<file path="src/rtl/gc_pkg.sv">
// Shared types and constants for the gate-count/click transmitter.
package gc_pkg;

   localparam int GC_W      = 48;
   localparam int WORD_W    = 64;
   localparam int GC_LSB    = 0;
   localparam int CLICK_LSB = 48;

   typedef enum logic [1:0] {
      ST_IDLE     = 2'd0,
      ST_WAIT_PPS = 2'd1,
      ST_RUN      = 2'd2
   } gc_tx_state_t;

   typedef struct packed {
      logic [WORD_W-CLICK_LSB-3:0] rsvd;
      logic [1:0]                  click;
      logic [CLICK_LSB-1:0]        gc;
   } gc_word_t;

   // Half-open window [lo, hi); lo >= hi can never match.
   function automatic logic in_window(input logic [15:0] v,
                                      input logic [15:0] lo,
                                      input logic [15:0] hi);
      return (v >= lo) && (v < hi);
   endfunction

endpackage

</file>
<file path="src/rtl/gc_click_tx_if.sv">
// AXI-Stream bundle carrying the 64-bit gc/click words.
interface gc_click_tx_if;
   import gc_pkg::*;

   logic [WORD_W-1:0] m_axis_tdata_gc;
   logic              m_axis_tvalid_gc;
   logic              m_axis_tready_gc;

   modport master (output m_axis_tdata_gc, output m_axis_tvalid_gc, input m_axis_tready_gc);
   modport slave  (input m_axis_tdata_gc, input m_axis_tvalid_gc, output m_axis_tready_gc);
endinterface

</file>
<file path="src/rtl/gc_word_fifo.sv">
// Synchronous word FIFO; read data is combinational from the head slot.
// A write while full is accepted only if a read happens in the same cycle.
module gc_word_fifo #(
   parameter int DEPTH = 16,
   parameter int W     = 64
) (
   input  logic         clk,
   input  logic         rst_n,
   input  logic         wr_en,
   input  logic [W-1:0] wr_dat,
   input  logic         rd_en,
   output logic [W-1:0] rd_dat,
   output logic         full,
   output logic         empty
);
   localparam int AW = $clog2(DEPTH);
   localparam logic [AW:0] FULL_CNT = (AW+1)'(DEPTH);

   logic [W-1:0]  mem_q [DEPTH];
   logic [AW-1:0] wr_ptr_q, wr_ptr_d, rd_ptr_q, rd_ptr_d;
   logic [AW:0]   cnt_q, cnt_d;
   logic          do_wr, do_rd;

   always_comb begin
      full     = (cnt_q == FULL_CNT);
      empty    = (cnt_q == '0);
      do_rd    = rd_en & ~empty;
      do_wr    = wr_en & (~full | do_rd);
      wr_ptr_d = do_wr ? wr_ptr_q + 1'b1 : wr_ptr_q;
      rd_ptr_d = do_rd ? rd_ptr_q + 1'b1 : rd_ptr_q;
      cnt_d    = cnt_q;
      case ({do_wr, do_rd})
         2'b10:   cnt_d = cnt_q + 1'b1;
         2'b01:   cnt_d = cnt_q - 1'b1;
         default: cnt_d = cnt_q;
      endcase
      rd_dat   = mem_q[rd_ptr_q];
   end

   always_ff @(posedge clk or negedge rst_n) begin
      if (!rst_n) begin
         wr_ptr_q <= '0;
         rd_ptr_q <= '0;
         cnt_q    <= '0;
      end else begin
         wr_ptr_q <= wr_ptr_d;
         rd_ptr_q <= rd_ptr_d;
         cnt_q    <= cnt_d;
      end
   end

   always_ff @(posedge clk) begin
      if (do_wr) mem_q[wr_ptr_q] <= wr_dat;
   end

endmodule

</file>
<file path="src/rtl/gc_click_tx.sv">
// PPS-aligned gate counter; events are windowed, packed with gc and streamed out.
// Event to tvalid is 3 cycles; output holds under backpressure, FIFO overflow is counted.
module gc_click_tx #(
   parameter int FIFO_DEPTH = 16,
   parameter int GC_W       = 48
) (
   input  logic              clk200_i,
   input  logic              gc_tx_rstn,
   input  logic              pps_i,
   input  logic              gc_tick_i,
   input  logic              tvalid200,
   input  logic [15:0]       tdata200_mod,
   input  logic [31:0]       gate_pos0,
   input  logic [31:0]       gate_pos1,
   input  logic [31:0]       gate_pos2,
   input  logic [31:0]       gate_pos3,
   input  logic              sr_start_i,
   input  logic [GC_W-1:0]   sr_dq_gc_start_i,
   gc_click_tx_if.master     m_axis,
   output logic [GC_W-1:0]   sr_current_gc,
   output logic [15:0]       sr_drop_count,
   output logic [1:0]        state_o
);
   import gc_pkg::*;

   gc_tx_state_t      state_q, state_d;
   logic              pps_q, pps_prev_q, pps_rise, run;
   logic [GC_W-1:0]   gc_q, gc_d;
   logic [1:0]        click;
   logic              cls_vld_q, cls_vld_d;
   gc_word_t          cls_dat_q, cls_dat_d;
   logic              out_vld_q, out_vld_d;
   logic [WORD_W-1:0] out_dat_q, out_dat_d, fifo_rd_dat;
   logic [15:0]       drop_q, drop_d;
   logic              fifo_full, fifo_empty, fifo_pop, drop;
   logic              unused_pos_hi;

   assign unused_pos_hi = ^{gate_pos0[31:16], gate_pos1[31:16], gate_pos2[31:16], gate_pos3[31:16]};
   assign pps_rise      = pps_q & ~pps_prev_q;

   always_ff @(posedge clk200_i or negedge gc_tx_rstn) begin
      if (!gc_tx_rstn) state_q <= ST_IDLE;
      else             state_q <= state_d;
   end

   always_comb begin
      state_d = state_q;
      if (!sr_start_i) begin
         state_d = ST_IDLE;
      end else begin
         case (state_q)
            ST_IDLE:     state_d = ST_WAIT_PPS;
            ST_WAIT_PPS: if (pps_rise) state_d = ST_RUN;
            ST_RUN:      state_d = ST_RUN;
            default:     state_d = ST_IDLE;
         endcase
      end
   end

   always_comb begin
      state_o = state_q;
      run     = (state_q == ST_RUN);
   end

   always_comb begin
      gc_d = gc_q;
      if (state_q == ST_WAIT_PPS && state_d == ST_RUN) gc_d = sr_dq_gc_start_i;
      else if (run && gc_tick_i)                       gc_d = gc_q + 1'b1;

      click[0]  = in_window(tdata200_mod, gate_pos0[15:0], gate_pos1[15:0]);
      click[1]  = in_window(tdata200_mod, gate_pos2[15:0], gate_pos3[15:0]);
      cls_vld_d = run & tvalid200 & (|click);
      // gc_q is sampled before this cycle's tick is applied.
      cls_dat_d = '{rsvd: '0, click: click, gc: 48'(gc_q)};

      fifo_pop  = ~fifo_empty & (~out_vld_q | m_axis.m_axis_tready_gc);
      drop      = cls_vld_q & fifo_full & ~fifo_pop;
      drop_d    = (drop && drop_q != 16'hFFFF) ? drop_q + 16'd1 : drop_q;

      out_vld_d = out_vld_q;
      out_dat_d = out_dat_q;
      if (fifo_pop) begin
         out_vld_d = 1'b1;
         out_dat_d = fifo_rd_dat;
      end else if (m_axis.m_axis_tready_gc) begin
         out_vld_d = 1'b0;
      end
   end

   always_ff @(posedge clk200_i or negedge gc_tx_rstn) begin
      if (!gc_tx_rstn) begin
         pps_q      <= 1'b0;
         pps_prev_q <= 1'b0;
         gc_q       <= '0;
         cls_vld_q  <= 1'b0;
         cls_dat_q  <= '0;
         out_vld_q  <= 1'b0;
         out_dat_q  <= '0;
         drop_q     <= '0;
      end else begin
         pps_q      <= pps_i;
         pps_prev_q <= pps_q;
         gc_q       <= gc_d;
         cls_vld_q  <= cls_vld_d;
         cls_dat_q  <= cls_dat_d;
         out_vld_q  <= out_vld_d;
         out_dat_q  <= out_dat_d;
         drop_q     <= drop_d;
      end
   end

   gc_word_fifo #(.DEPTH(FIFO_DEPTH), .W(WORD_W)) u_fifo (
      .clk    (clk200_i),
      .rst_n  (gc_tx_rstn),
      .wr_en  (cls_vld_q),
      .wr_dat (cls_dat_q),
      .rd_en  (fifo_pop),
      .rd_dat (fifo_rd_dat),
      .full   (fifo_full),
      .empty  (fifo_empty)
   );

   assign m_axis.m_axis_tdata_gc  = out_dat_q;
   assign m_axis.m_axis_tvalid_gc = out_vld_q;
   assign sr_current_gc           = gc_q;
   assign sr_drop_count           = drop_q;

endmodule
</file>
<file path="src/flat_wrapper.sv">
// flat-port wrapper written by rule: the top's interface ports become plain ports
module gc_click_tx_flat import gc_pkg::*;
#(
   parameter int FIFO_DEPTH = 16,
   parameter int GC_W       = 48
)
  (clk200_i, gc_tx_rstn, pps_i, gc_tick_i, tvalid200, tdata200_mod, gate_pos0, gate_pos1, gate_pos2, gate_pos3, sr_start_i, sr_dq_gc_start_i, sr_current_gc, sr_drop_count, state_o, m_axis_m_axis_tdata_gc, m_axis_m_axis_tvalid_gc, m_axis_m_axis_tready_gc);
  gc_click_tx_if m_axis_i ();
  input  logic clk200_i;
  input  logic gc_tx_rstn;
  input  logic pps_i;
  input  logic gc_tick_i;
  input  logic tvalid200;
  input  logic [15:0] tdata200_mod;
  input  logic [31:0] gate_pos0;
  input  logic [31:0] gate_pos1;
  input  logic [31:0] gate_pos2;
  input  logic [31:0] gate_pos3;
  input  logic sr_start_i;
  input  logic [GC_W-1:0] sr_dq_gc_start_i;
  output logic [GC_W-1:0] sr_current_gc;
  output logic [15:0] sr_drop_count;
  output logic [1:0] state_o;
  output wire logic [$bits(m_axis_i.m_axis_tdata_gc)-1:0] m_axis_m_axis_tdata_gc;
  output wire logic [$bits(m_axis_i.m_axis_tvalid_gc)-1:0] m_axis_m_axis_tvalid_gc;
  input wire logic [$bits(m_axis_i.m_axis_tready_gc)-1:0] m_axis_m_axis_tready_gc;
  assign m_axis_m_axis_tdata_gc = m_axis_i.m_axis_tdata_gc;
  assign m_axis_m_axis_tvalid_gc = m_axis_i.m_axis_tvalid_gc;
  assign m_axis_i.m_axis_tready_gc = m_axis_m_axis_tready_gc;
  gc_click_tx #(.FIFO_DEPTH(FIFO_DEPTH), .GC_W(GC_W)) u_core (.clk200_i(clk200_i), .gc_tx_rstn(gc_tx_rstn), .pps_i(pps_i), .gc_tick_i(gc_tick_i), .tvalid200(tvalid200), .tdata200_mod(tdata200_mod), .gate_pos0(gate_pos0), .gate_pos1(gate_pos1), .gate_pos2(gate_pos2), .gate_pos3(gate_pos3), .sr_start_i(sr_start_i), .sr_dq_gc_start_i(sr_dq_gc_start_i), .m_axis(m_axis_i), .sr_current_gc(sr_current_gc), .sr_drop_count(sr_drop_count), .state_o(state_o));
endmodule
</file>
<file path="config.mk">
export PLATFORM = ihp-sg13g2
export DESIGN_NAME = gc_click_tx_flat
export DESIGN_NICKNAME = d
export VERILOG_FILES = /design/src/rtl/gc_pkg.sv /design/src/rtl/gc_click_tx_if.sv /design/src/rtl/gc_word_fifo.sv /design/src/rtl/gc_click_tx.sv /design/src/flat_wrapper.sv
export SDC_FILE = /design/constraint.sdc
export NUM_CORES = 1
export LEC_CHECK = 0
export ABC_AREA = 1
export BUFFER_PORTS_ARGS = -buffer_cell sg13g2_buf_2
export CAP_MARGIN = 20
export CORE_ASPECT_RATIO = 1.75
export CORE_MARGIN = 20
export CORE_UTILIZATION = 40
export DETAILED_ROUTE_END_ITERATION = 7
export PLACE_DENSITY = 0.58
export SLEW_MARGIN = 15
export SYNTH_ARGS = -nofsm -noshare
export SYNTH_HDL_FRONTEND = slang
export SYNTH_SLANG_ARGS = --single-unit
</file>
<file path="constraint.sdc">
create_clock -name clk200_i -period 2.6 [get_ports clk200_i]
set_input_delay 0.13 -clock clk200_i [delete_from_list [all_inputs] [get_ports clk200_i]]
set_output_delay 0.13 -clock clk200_i [all_outputs]
set_load 0.01 [all_outputs]
</file>
* Word-level counts from Yosys, hierarchy flattened
Memories as Yosys holds them, arrays and structs flattened. A register that Yosys moved wholly into a read port is not among the register bits.
Cells that the tools add are included.
** Cells by class
- Equal/unequal tests :: 7
- Reduce and logical (&&, ||, !) cells :: 12
- Add/subtract/negate cells :: 6
- Magnitude comparators :: 4
- Muxes and demuxes :: 10
- Bitwise operators :: 15
** Operators with widths (number)
- 48-bit two-way mux :: 2
- 48-bit by 1-bit adder with 48-bit output, second input constant :: 1
- 16-bit >= comparator :: 2
- 16-bit less-than comparator :: 2
- 16-bit by 1-bit adder with 16-bit output, second input constant :: 1
- 16-bit inequality test, second input constant :: 1
- 5-bit one-hot mux with 2 select lines :: 1
- 4-bit by 1-bit adder with 4-bit output, second input constant :: 2
- 1-bit AND :: 8
- 2-bit == test, second input constant :: 3
- 2-bit one-hot mux with 3 select lines :: 1
- 2-bit nonzero test :: 3
- 5-bit by 1-bit adder with 5-bit output, second input constant :: 1
- 5-bit == test, second input constant :: 1
- 1-bit logical AND :: 5
- 5-bit logical NOT :: 1
- 1-bit inverter :: 5
- 5-bit by 1-bit subtractor with 5-bit output, second input constant :: 1
- 2-bit by 1-bit == test with 1-bit output, second input constant :: 2
- 1-bit two-way mux :: 4
- 2-bit two-way mux :: 2
- 2-bit logical NOT :: 1
- 1-bit OR :: 2
- 2-bit OR reduction :: 1
- 1-bit logical NOT :: 1
** Word-level totals
- Bits of input ports :: 199
- Output and inout port bits :: 131
- Flip-flop bits (word level) :: 197
- Bits in writable memories :: 800
- Memories :: 1
- Word-level logic and storage cells :: 68
** Memory list
- u_core.u_fifo.mem_q :: depth 16, bits a word 50, read ports 1, clocked after Yosys merged registers in 1, write ports 1, line gc_word_fifo.sv:19 : logic [W-1:0] mem_q [DEPTH];

* Depth between registers and ports, before layout
Gate-level depths: netlist of run 1.
- Depth after elaboration :: 8
- Gate-level depth with buffers :: 20
- Gate-level depth less buffers :: 19

* Cells and area by module
From an unflattened synthesis of run 1, not the netlist that was laid out.
** Second synthesis, totals
- Cells, all modules :: 6118
- Area, all modules :: 106473.0 um^2
** Modules (own cells, without submodules)
- gc_word_fifo :: times used 1, seq. area each 50801.4 um^2, area an instance 90754.3 um^2, cells an instance 5207
- gc_click_tx :: times used 1, seq. area each 9013.9 um^2, area an instance 15718.7 um^2, cells an instance 911

* Least setup slack after synthesis of run 1
OpenSTA, ideal clock, no wires.
- Path kind :: reg2reg
- From :: register u_core.gc_q[1] (netlist: u_core.sr_current_gc[1])
- To :: register u_core.gc_q[47] (netlist: u_core.sr_current_gc[47])
- Library setup time :: 0.118 ns
- Stages on the path, launching flop included :: 20
- Path buffers :: 2
- Data arrival time :: 1.873 ns
- Path slack :: 0.610 ns
- Clock period less this slack :: 1.990 ns
- Cell sequence :: dfrbpq_1 -> nand2_2 -> nor3_2 -> nand4_1 -> nor3_2 -> nand4_1 -> buf_4 -> nor3_2 -> nand4_1 -> buf_4 -> nor2_1 -> nand2_2 -> nor3_2 -> nand2_2 -> nor3_2 -> nand2b_1 -> xor2_1 -> nand2_1 -> nand2_1 -> nand2_1
** Between the ends
- Cells in the longest elaborated chain, start to end :: 3
** Ends and longest elaborated chain
- start, declared :: line gc_click_tx.sv:28 : logic [GC_W-1:0] gc_q, gc_d;
- start signal, assigned :: line gc_click_tx.sv:103 : gc_q <= gc_d;
- 48-bit by 1-bit adder with 48-bit output :: line gc_click_tx.sv:68 : else if (run && gc_tick_i) gc_d = gc_q + 1'b1;
- 48-bit two-way mux :: line gc_click_tx.sv:68
- 48-bit two-way mux :: line gc_click_tx.sv:67 : if (state_q == ST_WAIT_PPS && state_d == ST_RUN) gc_d = sr_dq_gc_start_i;
No other way between the ends. The select of a mux whose other input is x is not followed.
A chain may end at the register's enable or synchronous reset.

* Final worst setup path of run 1
- From :: register u_core.gc_q[0] (netlist: u_core.sr_current_gc[0])
- To :: register u_core.gc_q[40] (netlist: u_core.sr_current_gc[40])
Same word-level chain as after synthesis.

==> results.md, run 1 <==
- DRT iter0 DRCs: 2315
- Worst rel slew slack: 74.4%
- Largest net degree at the start of global routing: 17
- Post-synthesis cell type count: 33
- Wire length on Metal4: 7570 um
- Max-fanout violation count: 1
- Row Count: 158
- GRT overflow: 0
- Syn Inst Count: 5055
- Sequential cell area: 48200 um^2
- IO buf count: 251
- Drt total wl: 200000 um
- Total core area: 205000 um^2
- Inserted Clock Buffers: 172
- Initial core utilization: 40.3%
- CP top delay family: simple AND/OR/NAND/NOR gates
- YS warnings: 2
- Worst Hold Path EP: u_core.cls_dat_q[49]
- Layout Utilization: 49.8%
- CTS max path bufs: 4
- Max_cap viols: 0
- H-tree depth: 5
- Worst Skew: 29.1 ps
- Global Route Usage Sum: 10.3%
- DRT antenna net count: 0
- Die area: 246000 um^2
- CP Data Required Time: 2900 ps
- Vias: 39624
- Die height: 641 um
- Top area cells in the synthesized netlist: dfrbpq_1 (58%), o21ai_1 (11%), nand2_1 (8.8%), nand3_1 (4.2%), buf_1 (3.9%)
- CP max stage cell: dfrbpq_1
- Placement Setup Slack: 106 ps
- Top Layer Used: Metal5
- Final hold violation count: 0
- Hold crit path type: input port to flip-flop
- Final #Nets: 6812
- Hold depth: 5
- FF-to-FF path depth: 19
- Static Leakage: 6970 nW
- Delay of the slowest critical-path stage: 220 ps
- Startpoint Class: flip-flop
- CTS tree: done
- Drt via density: 5.99
- CP bufs+invs: 3
- Clock Latency Late Sink: 430 ps
- Routability cong.: 0.576
- Min-delay src: tdata200_mod[11]
- # diodes: 0
- Number of global-route vias before repair: 39544
- Initial antenna violation count: 3
- R2R Setup Slk: 180 ps
- Share of layout cells above drive strength 1: 8.40%
- Worst hold slack: 146 ps
- Yosys reg bits: 983
- CP arrival: 2720 ps
- Crit end category: flip-flop
- CP cell instances: nand2_2 > nor3_2 > nand4_1 > nor3_2 > nand4_1 > nor3_2 > buf_1 > nand4_1 > buf_4 > nor3_2 > nand4_1 > buf_4 > nor3_2 > nand3_1 > nand2_1 > nand2_1 > nand2_1 > nand2_1 > nand2_1
- Drt pass-1 iters: 5
- Reg-to-reg endpoint: u_core.sr_current_gc[40]
- Crit path time final: 2420 ps
- Routed wl Metal3: 84600 um
- Status: finished, violations left
- Setup CP Type: flip-flop to flip-flop
- Final Worst Setup Slack: 180 ps
- Worst-path fanout max: 6
- Post-synth top flop: dfrbpq_1
- Count leader, synth: nand2_1
- Reg2reg start: u_core.sr_current_gc[0]
- Tap Cells: 0
- Sequential area share after synthesis: 58.3%
- Total power: 48.2 mW
- Count of final setup violators: 0
- Mapped cell area: 82600 um^2
- CTS root buffer: buf_16
- Die width: 383 um
- TritonCTS Sinks: 983
- DRC errors left: 0
- Post-synth top area share: 58.3%
- Hpwl dp: 152000 um
- Synth area leader: dfrbpq_1
- Clk slew on worst S/H paths: 20 ps
- Mean Syn Cell Area: 16.3 um^2
- Ports: 330
- Violated checks: max-fanout violations
- WL per Instance: 30.2 um
- Filler Cell Count: 11918
- Area Overhead vs Synth: 23.6%
- Worst Tran Pin Value: 641 ps
- VDD IR-drop max: 0.0154 V
- List of most frequent post-synthesis cells: nand2_1 (1000), o21ai_1 (993), dfrbpq_1 (983)
- Final std cells w/o fill: 6617
- Multi-input logic area: 29900 um^2
- WL Metal2: 108000 um
- Dpl cells: 6371
- F_max: 413 MHz
- First-pass GRT wire length: 295000 um
- Cell Pwr Density: 472 nW/um^2
- Final period util: 93.1%
- Max-slew violations: 0
logic make-up (layout without fill, tap and decap cells):
logic type | Yosys count | in the layout | synth area share, %
other cells | 2 | 814 | 0.0176
buf+inv | 673 | 1423 | 5.53
compound gates | 1452 | 1452 | 16.9
flops | 983 | 983 | 58.3
simple gates | 1917 | 1917 | 18.7
xor+xnor | 28 | 28 | 0.492
registers in the layout, indices dropped and copies added, names as in the netlist, 4 cells and up:
register	count
u_core.u_fifo.mem_q	800
u_core.cls_dat_q	50
u_core.m_axis.m_axis_tdata_gc	50
u_core.sr_current_gc	48
u_core.sr_drop_count	16
u_core.u_fifo.cnt_q	5
u_core.u_fifo.rd_ptr_q	4
u_core.u_fifo.wr_ptr_q	4
metrics by stage:
step	area, um^2	TNS [ps]
floorplan	88500	0
global placement	92900	0
detailed placement	92900	0
CTS	102000	0
global route	102000	-152
finish	102000	0
cell usage in the layout, fill, tap and decap left out:
master / synthesis / routed
nor2b_2: 1 / 1
nor4_1: 8 / 8
buf_2: 4 / 320
nand3b_1: 4 / 4
a21oi_1: 225 / 225
nor2_2: 3 / 4
nor2b_1: 13 / 13
buf_16: 0 / 177
inv_1: 211 / 212
a21o_1: 54 / 54
a22oi_1: 103 / 103
buf_4: 4 / 22
nor3_1: 22 / 22
nand2_1: 1000 / 1000
tiehi: 1 / 800
nand4_1: 16 / 16
and2_1: 6 / 6
nor3_2: 9 / 9
a221oi_1: 77 / 77
dfrbpq_1: 983 / 983
nor2_1: 150 / 149
tielo: 1 / 14
nand2b_2: 1 / 1
xnor2_1: 23 / 23
nand2_2: 8 / 8
or2_1: 1 / 1
o21ai_1: 993 / 993
buf_8: 2 / 10
xor2_1: 5 / 5
and3_1: 4 / 4
buf_1: 448 / 619
nand3_1: 384 / 384
nand2b_1: 287 / 287
inv_2: 4 / 4
dlygate4sd3_1: 0 / 59
power by group:
part	switching, mW	internal (mW)
clock	4.83	9.91
combinational	6.83	3.12
sequential	0.855	22.6
area by class of cell:
cell class	instances	share of cell area, %
Multi-Input combinational cell	3397	29.3
Timing Repair Buffer	1030	8.74
Sequential cell	983	47.2
Clock inverter	1	0.00533
Clock buffer	177	7.87
Inverter	215	1.15
Tie cell	814	5.79
layer usage:
metal / GRT usage, % / up-vias
Metal4: 0.302 / 4
Metal1: - / 20175
Metal3: 15.9 / 926
Metal2: 26.0 / 18519
Metal5: 0 / -
worst reg2reg max path: stages (launching register included):
cell      delay [ps]
dfrbpq_1         220
nand2_2           80
nor3_2           100
nand4_1          170
nor3_2           150
nand4_1          160
nor3_2           140
buf_1            110
nand4_1          120
buf_4            130
nor3_2           100
nand4_1          140
buf_4            120
nor3_2           200
nand3_1          120
nand2_1           60
nand2_1           60
nand2_1           40
nand2_1           50
nand2_1           30
worst max path at each step:
stage / to / start / cells past startpoint
global placement: u_core.sr_current_gc[40] / u_core.sr_current_gc[1] / 17
finish: u_core.sr_current_gc[40] / u_core.sr_current_gc[0] / 19
CTS: u_core.sr_current_gc[40] / u_core.sr_current_gc[0] / 17
detailed placement: u_core.sr_current_gc[40] / u_core.sr_current_gc[1] / 17
floorplan: u_core.sr_current_gc[47] / u_core.sr_current_gc[1] / 19
global route: u_core.sr_current_gc[40] / u_core.sr_current_gc[0] / 19
timing repair:
| item | 4_1_cts | 5_1_grt |
|---|---|---|
| setup endpoints to repair | 0 | 19 |
| setup buffers | 0 | 9 |
| resized for setup | 0 | 1 |
| hold buffers | 56 | 3 |
| endpoints found under the hold margin | 54 | 7 |
Power figures use the tool's default switching activity.
==> run 2, diff against run 1 <==
--- a/config.mk
+++ b/config.mk
@@ -10,9 +10,9 @@
 export CAP_MARGIN = 20
 export CORE_ASPECT_RATIO = 1.75
 export CORE_MARGIN = 20
-export CORE_UTILIZATION = 40
+export CORE_UTILIZATION = 53
 export DETAILED_ROUTE_END_ITERATION = 7
-export PLACE_DENSITY = 0.58
+export PLACE_DENSITY = 0.74
 export SLEW_MARGIN = 15
 export SYNTH_ARGS = -nofsm -noshare
 export SYNTH_HDL_FRONTEND = slang
==> run 2 against run 1 <==
  * The run still ends with max-fanout violations unresolved
  * Clock skew decreased by 2.0 ps
  * Core utilization increased by 16 points
  * Combinational power decreased by 2.0%
  * Cell area decreased by 0.35%
  * Critical endpoint is now u_core.sr_drop_count[8]
==> results.md, run 2 (synthesized netlist as in run 1, its figures left out) <==
- Die height: 562 um (-12%)
- Number of global-route vias before repair: 39440 (-0.26%)
- Combinational fraction of design power: 20.4% (-0.3 points)
- Clk slew on worst S/H paths: 20 ps (about the same)
- Cell Pwr Density: 470 nW/um^2 (-0.42%)
- Worst Tran Pin Value: 663 ps (+22.3 ps)
- Die area: 190000 um^2 (-23%)
- CTS root buffer: buf_16
- Drt via density: 6.18 (+3.3%)
- Total core area: 154000 um^2 (-25%)
- Share of layout cells above drive strength 1: 7.79% (-0.61 points)
- Violated checks: max-fanout violations
- CTS tree: done
- Max_cap viols: 0 (unchanged)
- Clock power frac: 30.6% (about the same)
- Final Worst Setup Slack: 16.8 ps (-163 ps)
- Drt total wl: 188000 um (-5.9%)
- VDD IR-drop max: 0.0165 V (+7.0%)
- Max reg flops: 800 (unchanged)
- Tap Cells: 0 (unchanged)
- Global Route Usage Sum: 12.5% (+2.2 points)
- Max-fanout violation count: 1 (unchanged)
- DRT antenna net count: 0 (unchanged)
- Filler Cell Count: 7439 (-38%)
- Reg with most FFs: u_core.u_fifo.mem_q
- Hold crit path type: input port to flip-flop
- Cell area after placement: 92600 um^2 (-0.35%)
- H-tree depth: 5 (unchanged)
- CP Data Required Time: 2880 ps (-20 ps)
- Count of final setup violators: 0 (unchanged)
- Max-slew violations: 0 (unchanged)
- Inserted Clock Buffers: 172 (unchanged)
- Routability cong.: 0.581 (+0.94%)
- Int Pwr: 35.6 mW (-0.13%)
- Total power: 47.8 mW (-0.77%)
- Setup CP Type: flip-flop to flip-flop
- TritonCTS Sinks: 983 (unchanged)
- First-pass GRT wire length: 284000 um (-3.9%)
- Hpwl dp: 141000 um (-7.3%)
- IO buf count: 251 (unchanged)
- Vias: 40802 (+3.0%)
- Sw Share: 25.5% (-0.47 points)
- Status: finished, violations left
- Ports: 330 (unchanged)
- Worst rel slew slack: 73.6% (-0.89 points)
- Commonest non-fill, non-tap cell in the layout: nand2_1
- F_max: 387 MHz (-6.3%)
- CP arrival: 2870 ps (+150 ps)
- Area Overhead vs Synth: 23.1%
- Final hold violation count: 0 (unchanged)
- Die width: 338 um (-12%)
- GRT overflow: 0 (unchanged)
- DRT iter0 DRCs: 2622 (+13%)
- Initial antenna violation count: 1 (-2)
- Final #Nets: 6794 (-0.26%)
- Design Area, Final: 102000 um^2 (-0.35%)
- Crit path time final: 2580 ps (+163 ps)
- Sequential share of power: 48.9% (+0.2 points)
- Row Count: 137 (-13%)
- Final period util: 99.4% (+6.3 points)
- Drt pass-1 iters: 5 (unchanged)
- WL per Instance: 28.5 um (-5.6%)
- Largest net degree at the start of global routing: 17 (unchanged)
- CTS max path bufs: 4 (unchanged)
- Crit end category: flip-flop
- Most frequent cells in the layout: nand2_1 (1000), o21ai_1 (993), dfrbpq_1 (983)
- Placement Setup Slack: 74.1 ps (-31.8 ps)
- Initial core utilization: 53.5% (+13 points)
- DRC errors left: 0 (unchanged)
- Net Sw Power: 12.2 mW (-2.6%)
- # diodes: 0 (unchanged)
- Startpoint Class: flip-flop
- Static Leakage: 3920 nW (-44%)
- Worst hold slack: 114 ps (-31.6 ps)
- Clock Latency Late Sink: 420 ps (about the same)
- Worst-path fanout max: 4 (-2)
- Worst Skew: 27.1 ps (-2.05 ps)
==> run 2: changes by cell type in the layout (fill, tap and decap cells not counted) <==
cell | previous run | this run
buf_1 | 619 | 645
buf_2 | 320 | 296
buf_4 | 22 | 9
buf_8 | 10 | 5
dlygate4sd3_1 | 59 | 57
nor2_1 | 149 | 150
nor2_2 | 4 | 3
nor4_1 | 8 | 7
nor4_2 | 0 | 1
==> run 2: layout make-up <==
cell class              instances  area, um^2  share of cell area (%)
flip-flops and latches        983       48200                    47.4
multi-input cells            3397       29900                    29.4
repair buffers               1012        8550                    8.40
clock buffers                 177        8030                    7.90
tie cells                     814        5910                    5.81
inverters                     215        1180                    1.16
clock inverters                 1        5.44                 0.00535
==> run 2: metal layers <==
metal   up-vias  routed length, um  part of all wire (%)  track usage (%)
Metal4       15              11900                   6.3            0.701
Metal1    20170                  -                     -                -
Metal3     1623              78600                    42             18.7
Metal2    18994              97400                    52             32.1
Metal5        -                146                 0.078                0
==> run 2: worst max-delay path: stages (launching register included) <==
cell	delay, ps
dfrbpq_1	210
inv_1	70
nor3_1	120
nand4_1	140
nor4_2	240
nand2_1	160
nor2b_1	160
nand2_1	130
nor2b_1	120
nand2_1	130
nor2b_2	110
a21oi_1	170
nand3_1	130
inv_2	60
and3_1	100
nand2_1	90
nor2b_1	110
nand2_2	60
nor2_1	50
xnor2_1	100
==> run 2: power by group through the flow <==
stage,clock [mW],sequential (mW),combinational (mW)
after global routing,15.2,23.5,10.8
after global placement,0,23.5,9.38
after detailed placement,0,23.6,9.50
after floorplan,0,23.3,5.68
after CTS,14.7,23.4,9.65
final,14.6,23.4,9.75
==> run 2: through the flow <==
step,util (%),cells,setup TNS (ps)
after floorplan,-,5867,0
after global routing,65.9,6599,-688
after detailed placement,60.0,6355,0
after CTS,65.8,6588,0
after global placement,60.0,6355,0
final,65.9,6599,0
==> run 2: worst paths after layout <==
| path | slack, ps | cells past startpoint | start | endpoint |
|---|---|---|---|---|
| min in group asynchronous | 460 | 3 | gc_tx_rstn | u_core.sr_current_gc[11] |
| setup reg to reg | 20 | 19 | u_core.sr_drop_count[0] | u_core.sr_drop_count[8] |
| setup / recovery | 20 | 19 | u_core.sr_drop_count[0] | u_core.sr_drop_count[8] |
| hold reg to reg | 230 | 0 | u_core.sr_current_gc[3] | u_core.cls_dat_q[3] |
| max in group asynchronous | 1410 | 5 | gc_tx_rstn | u_core.cls_dat_q[30] |
| hold / removal | 110 | 5 | gate_pos2[12] | u_core.cls_dat_q[49] |
==> run 2: repair_timing <==
item,4_1_cts,5_1_grt
hold buffers,55,2
setup endpoints to repair,0,21
setup buffers,0,9
endpoints found under the hold margin,55,3
resized for setup,0,1
==> run 3, diff against run 2 <==
--- a/config.mk
+++ b/config.mk
@@ -13,7 +13,6 @@
 export CORE_UTILIZATION = 53
 export DETAILED_ROUTE_END_ITERATION = 7
 export PLACE_DENSITY = 0.74
-export SLEW_MARGIN = 15
 export SYNTH_ARGS = -nofsm -noshare
 export SYNTH_HDL_FRONTEND = slang
 export SYNTH_SLANG_ARGS = --single-unit
==> constraint.sdc (replaced) <==
create_clock -name clk200_i -period 2.8 [get_ports clk200_i]
set_input_delay 0.14 -clock clk200_i [delete_from_list [all_inputs] [get_ports clk200_i]]
set_output_delay 0.14 -clock clk200_i [all_outputs]
set_load 0.01 [all_outputs]
==> run 3 against run 2 <==
  * The flow still finishes with violations (max-fanout violations)
  * Fmax increased by 2.9%
  * Via count decreased by 1.1%
  * Critical path type unchanged
  * Count of clock-buffer cells in the layout unchanged
  * Critical path depth decreased by 2
  * Highest routed layer unchanged
  * Clock skew decreased by 1.8 ps
  * Hold slack got worse by 20 ps
  * Critical endpoint is now u_core.sr_current_gc[47]
  * Core utilization decreased by 0.19 points
  * Non-clock buffer count decreased by 28
==> results.md, run 3 (synthesized netlist as in run 1, its figures left out) <==
- Ports: 330 (unchanged)
- Vias: 40372 (-1.1%)
- Max-fanout violation count: 1 (unchanged)
- Final period util: 89.7% (-9.7 points)
- CP bufs+invs: 0 (-2)
- FF-to-FF path depth: 17 (-2)
- Post-CTS Resized: 0 (unchanged)
- Max_cap viols: 0 (unchanged)
- Hpwl dp: 141000 um (-0.40%)
- Drt pass-1 iters: 5 (unchanged)
- Reg-to-reg endpoint: u_core.sr_current_gc[47]
- DRT antenna net count: 0 (unchanged)
- Count of final setup violators: 0 (unchanged)
- Largest net degree at the start of global routing: 17 (unchanged)
- Final std cells w/o fill: 6571 (-0.42%)
- Most frequent cells in the layout: nand2_1 (1000), o21ai_1 (993), dfrbpq_1 (983)
- Worst-path fanout max: 4 (unchanged)
- Worst rel slew slack: 66.9% (-6.6 points)
- # diodes: 0 (unchanged)
- Die width: 338 um (unchanged)
- Worst Hold Path EP: u_core.sr_current_gc[37]
- Drt via density: 6.14 (-0.63%)
- Cell Pwr Density: 437 nW/um^2 (-7.1%)
- Clk slew on worst S/H paths: 30 ps (about the same)
- Share of layout cells above drive strength 1: 7.52% (-0.27 points)
- Crit end category: flip-flop
- Die height: 562 um (unchanged)
- DRC errors left: 0 (unchanged)
- Static Leakage: 3940 nW (+0.59%)
- CP max stage cell: nand4_1
- Most used cell, CP: nor3_2
- Row Count: 137 (unchanged)
- CP Data Required Time: 3090 ps (+210 ps)
- CTS tree: done
- Commonest non-fill, non-tap cell in the layout: nand2_1
- First-pass GRT wire length: 282000 um (-0.68%)
- Max-slew violations: 0 (unchanged)
- GRT overflow: 0 (unchanged)
- Tap Cells: 0 (unchanged)
- WL per Instance: 28.4 um (-0.43%)
- CP top delay family: simple AND/OR/NAND/NOR gates
- Delay of the slowest critical-path stage: 240 ps (about the same)
- Violated checks: max-fanout violations
- TritonCTS Sinks: 983 (unchanged)
- Final hold violation count: 0 (unchanged)
- CP arrival: 2800 ps (-70 ps)
- RSZ-0062 raised after global routing: false
- Hold depth: 4 (-1)
- Setup TNS: 0 ps (unchanged)
- Multi-input logic area: 29900 um^2 (about the same)
- CTS max path bufs: 4 (unchanged)
- Initial core utilization: 53.5% (unchanged)
- Sequential cell area: 48200 um^2 (unchanged)
- Drt total wl: 186000 um (-0.85%)
- DRT iter0 DRCs: 2505 (-4.5%)
- Number of global-route vias before repair: 39284 (-0.40%)
- Filler Cell Count: 7415 (-0.32%)
- Worst Tran Pin Value: 829 ps (+166 ps)
- Die area: 190000 um^2 (unchanged)
- Total core area: 154000 um^2 (unchanged)
- Area Overhead vs Synth: 22.8%
- Worst Skew: 25.3 ps (-1.76 ps)
- Initial antenna violation count: 0 (-1)
- H-tree depth: 5 (unchanged)
- VDD IR-drop max: 0.0264 V (+60%)
- R2R Setup Slk: 290 ps (+270 ps)
- Reg2reg start: u_core.sr_current_gc[1]
- Dpl cells: 6338 (-0.27%)
- Crit path time final: 2510 ps (-73.0 ps)
- Status: finished, violations left
- Worst hold slack: 94.2 ps (-20.2 ps)
- Final #Nets: 6766 (-0.41%)
- IO buf count: 251 (unchanged)
- Routability cong.: 0.578 (-0.53%)
- F_max: 398 MHz (+2.9%)
- Min-delay src: sr_dq_gc_start_i[37]
- Global Route Usage Sum: 12.4% (-0.11 points)
- Critical path depth: 17 (-2)
- Hold crit path type: input port to flip-flop
- CTS root buffer: buf_16
- Setup CP Type: flip-flop to flip-flop
- CP cell instances: nand2_2 > nor3_2 > nand4_1 > nor3_2 > nand4_1 > nor3_2 > nand4_1 > nor2_1 > nand2_2 > nor3_2 > nand2_2 > nor3_2 > nand2b_1 > xor2_1 > nand2_1 > nand2_1 > nand2_1
- Max reg flops: 800 (unchanged)
- Clock Latency Late Sink: 420 ps (about the same)
- Inserted Clock Buffers: 172 (unchanged)
- Reg with most FFs: u_core.u_fifo.mem_q
- Startpoint Class: flip-flop
==> run 3: cell count changes in the layout (fill, tap and decap cells not counted), sizes merged <==
| cell | change |
|---|---|
| dlygate4sd3 | -3 |
| buf | -25 |
==> run 3: area by class of cell <==
class / count / area share (%)
Multi-Input combinational cell: 3397 / 29.4
Timing Repair Buffer: 984 / 8.15
Tie cell: 814 / 5.83
Clock inverter: 1 / 0.00537
Sequential cell: 983 / 47.5
Clock buffer: 177 / 7.92
Inverter: 215 / 1.16
==> run 3: how the worst max path moves through the flow <==
stage | from | to | slack [ps]
final | u_core.sr_current_gc[1] | u_core.sr_current_gc[47] | 290
after global routing | u_core.sr_current_gc[1] | u_core.sr_current_gc[30] | 20
after CTS | u_core.sr_current_gc[1] | u_core.sr_current_gc[42] | 260
after detailed placement | u_core.sr_current_gc[1] | u_core.sr_current_gc[42] | 310
after global placement | u_core.sr_current_gc[1] | u_core.sr_current_gc[42] | 340
after floorplan | u_core.sr_current_gc[1] | u_core.sr_current_gc[47] | 810
==> run 3: routing by layer <==
layer	up-vias	track usage, %	wire length (um)
Metal4	22	0.995	12200
Metal5	-	0	114
Metal3	1563	18.6	78300
Metal2	18715	31.5	95800
Metal1	20072	-	-
==> run 3: tightest hold or removal path, delay by kind of cell <==
kind,cells,cell delay [ps]
AOI/OAI and AO/OA,3,230
buffers and inverters,1,60
==> run 3: stage by stage <==
step | cell area (um^2) | util, % | worst slack (ps) | power [mW]
3_3_place_gp | 92400 | 59.9 | 343 | 30.5
2_1_floorplan | 88500 | - | 810 | 26.9
6_report | 101000 | 65.7 | 290 | 44.3
4_1_cts | 101000 | 65.7 | 262 | 44.3
3_5_place_dp | 92400 | 59.9 | 308 | 30.7
5_1_grt | 101000 | 65.7 | 15.3 | 45.9
==> run 3: what timing repair did <==
| item | 4_1_cts | 5_1_grt |
|---|---|---|
| hold endpoints to repair | 53 | 0 |
| endpoints found under the setup margin | 0 | 3 |
| hold buffers | 54 | 0 |
| setup buffers | 0 | 1 |
==> run 3: where the power goes <==
part           total, mW  internal, mW  switching, mW
clock network       13.6          9.20           4.39
registers           21.7          21.0          0.717
logic               8.99          2.82           6.17
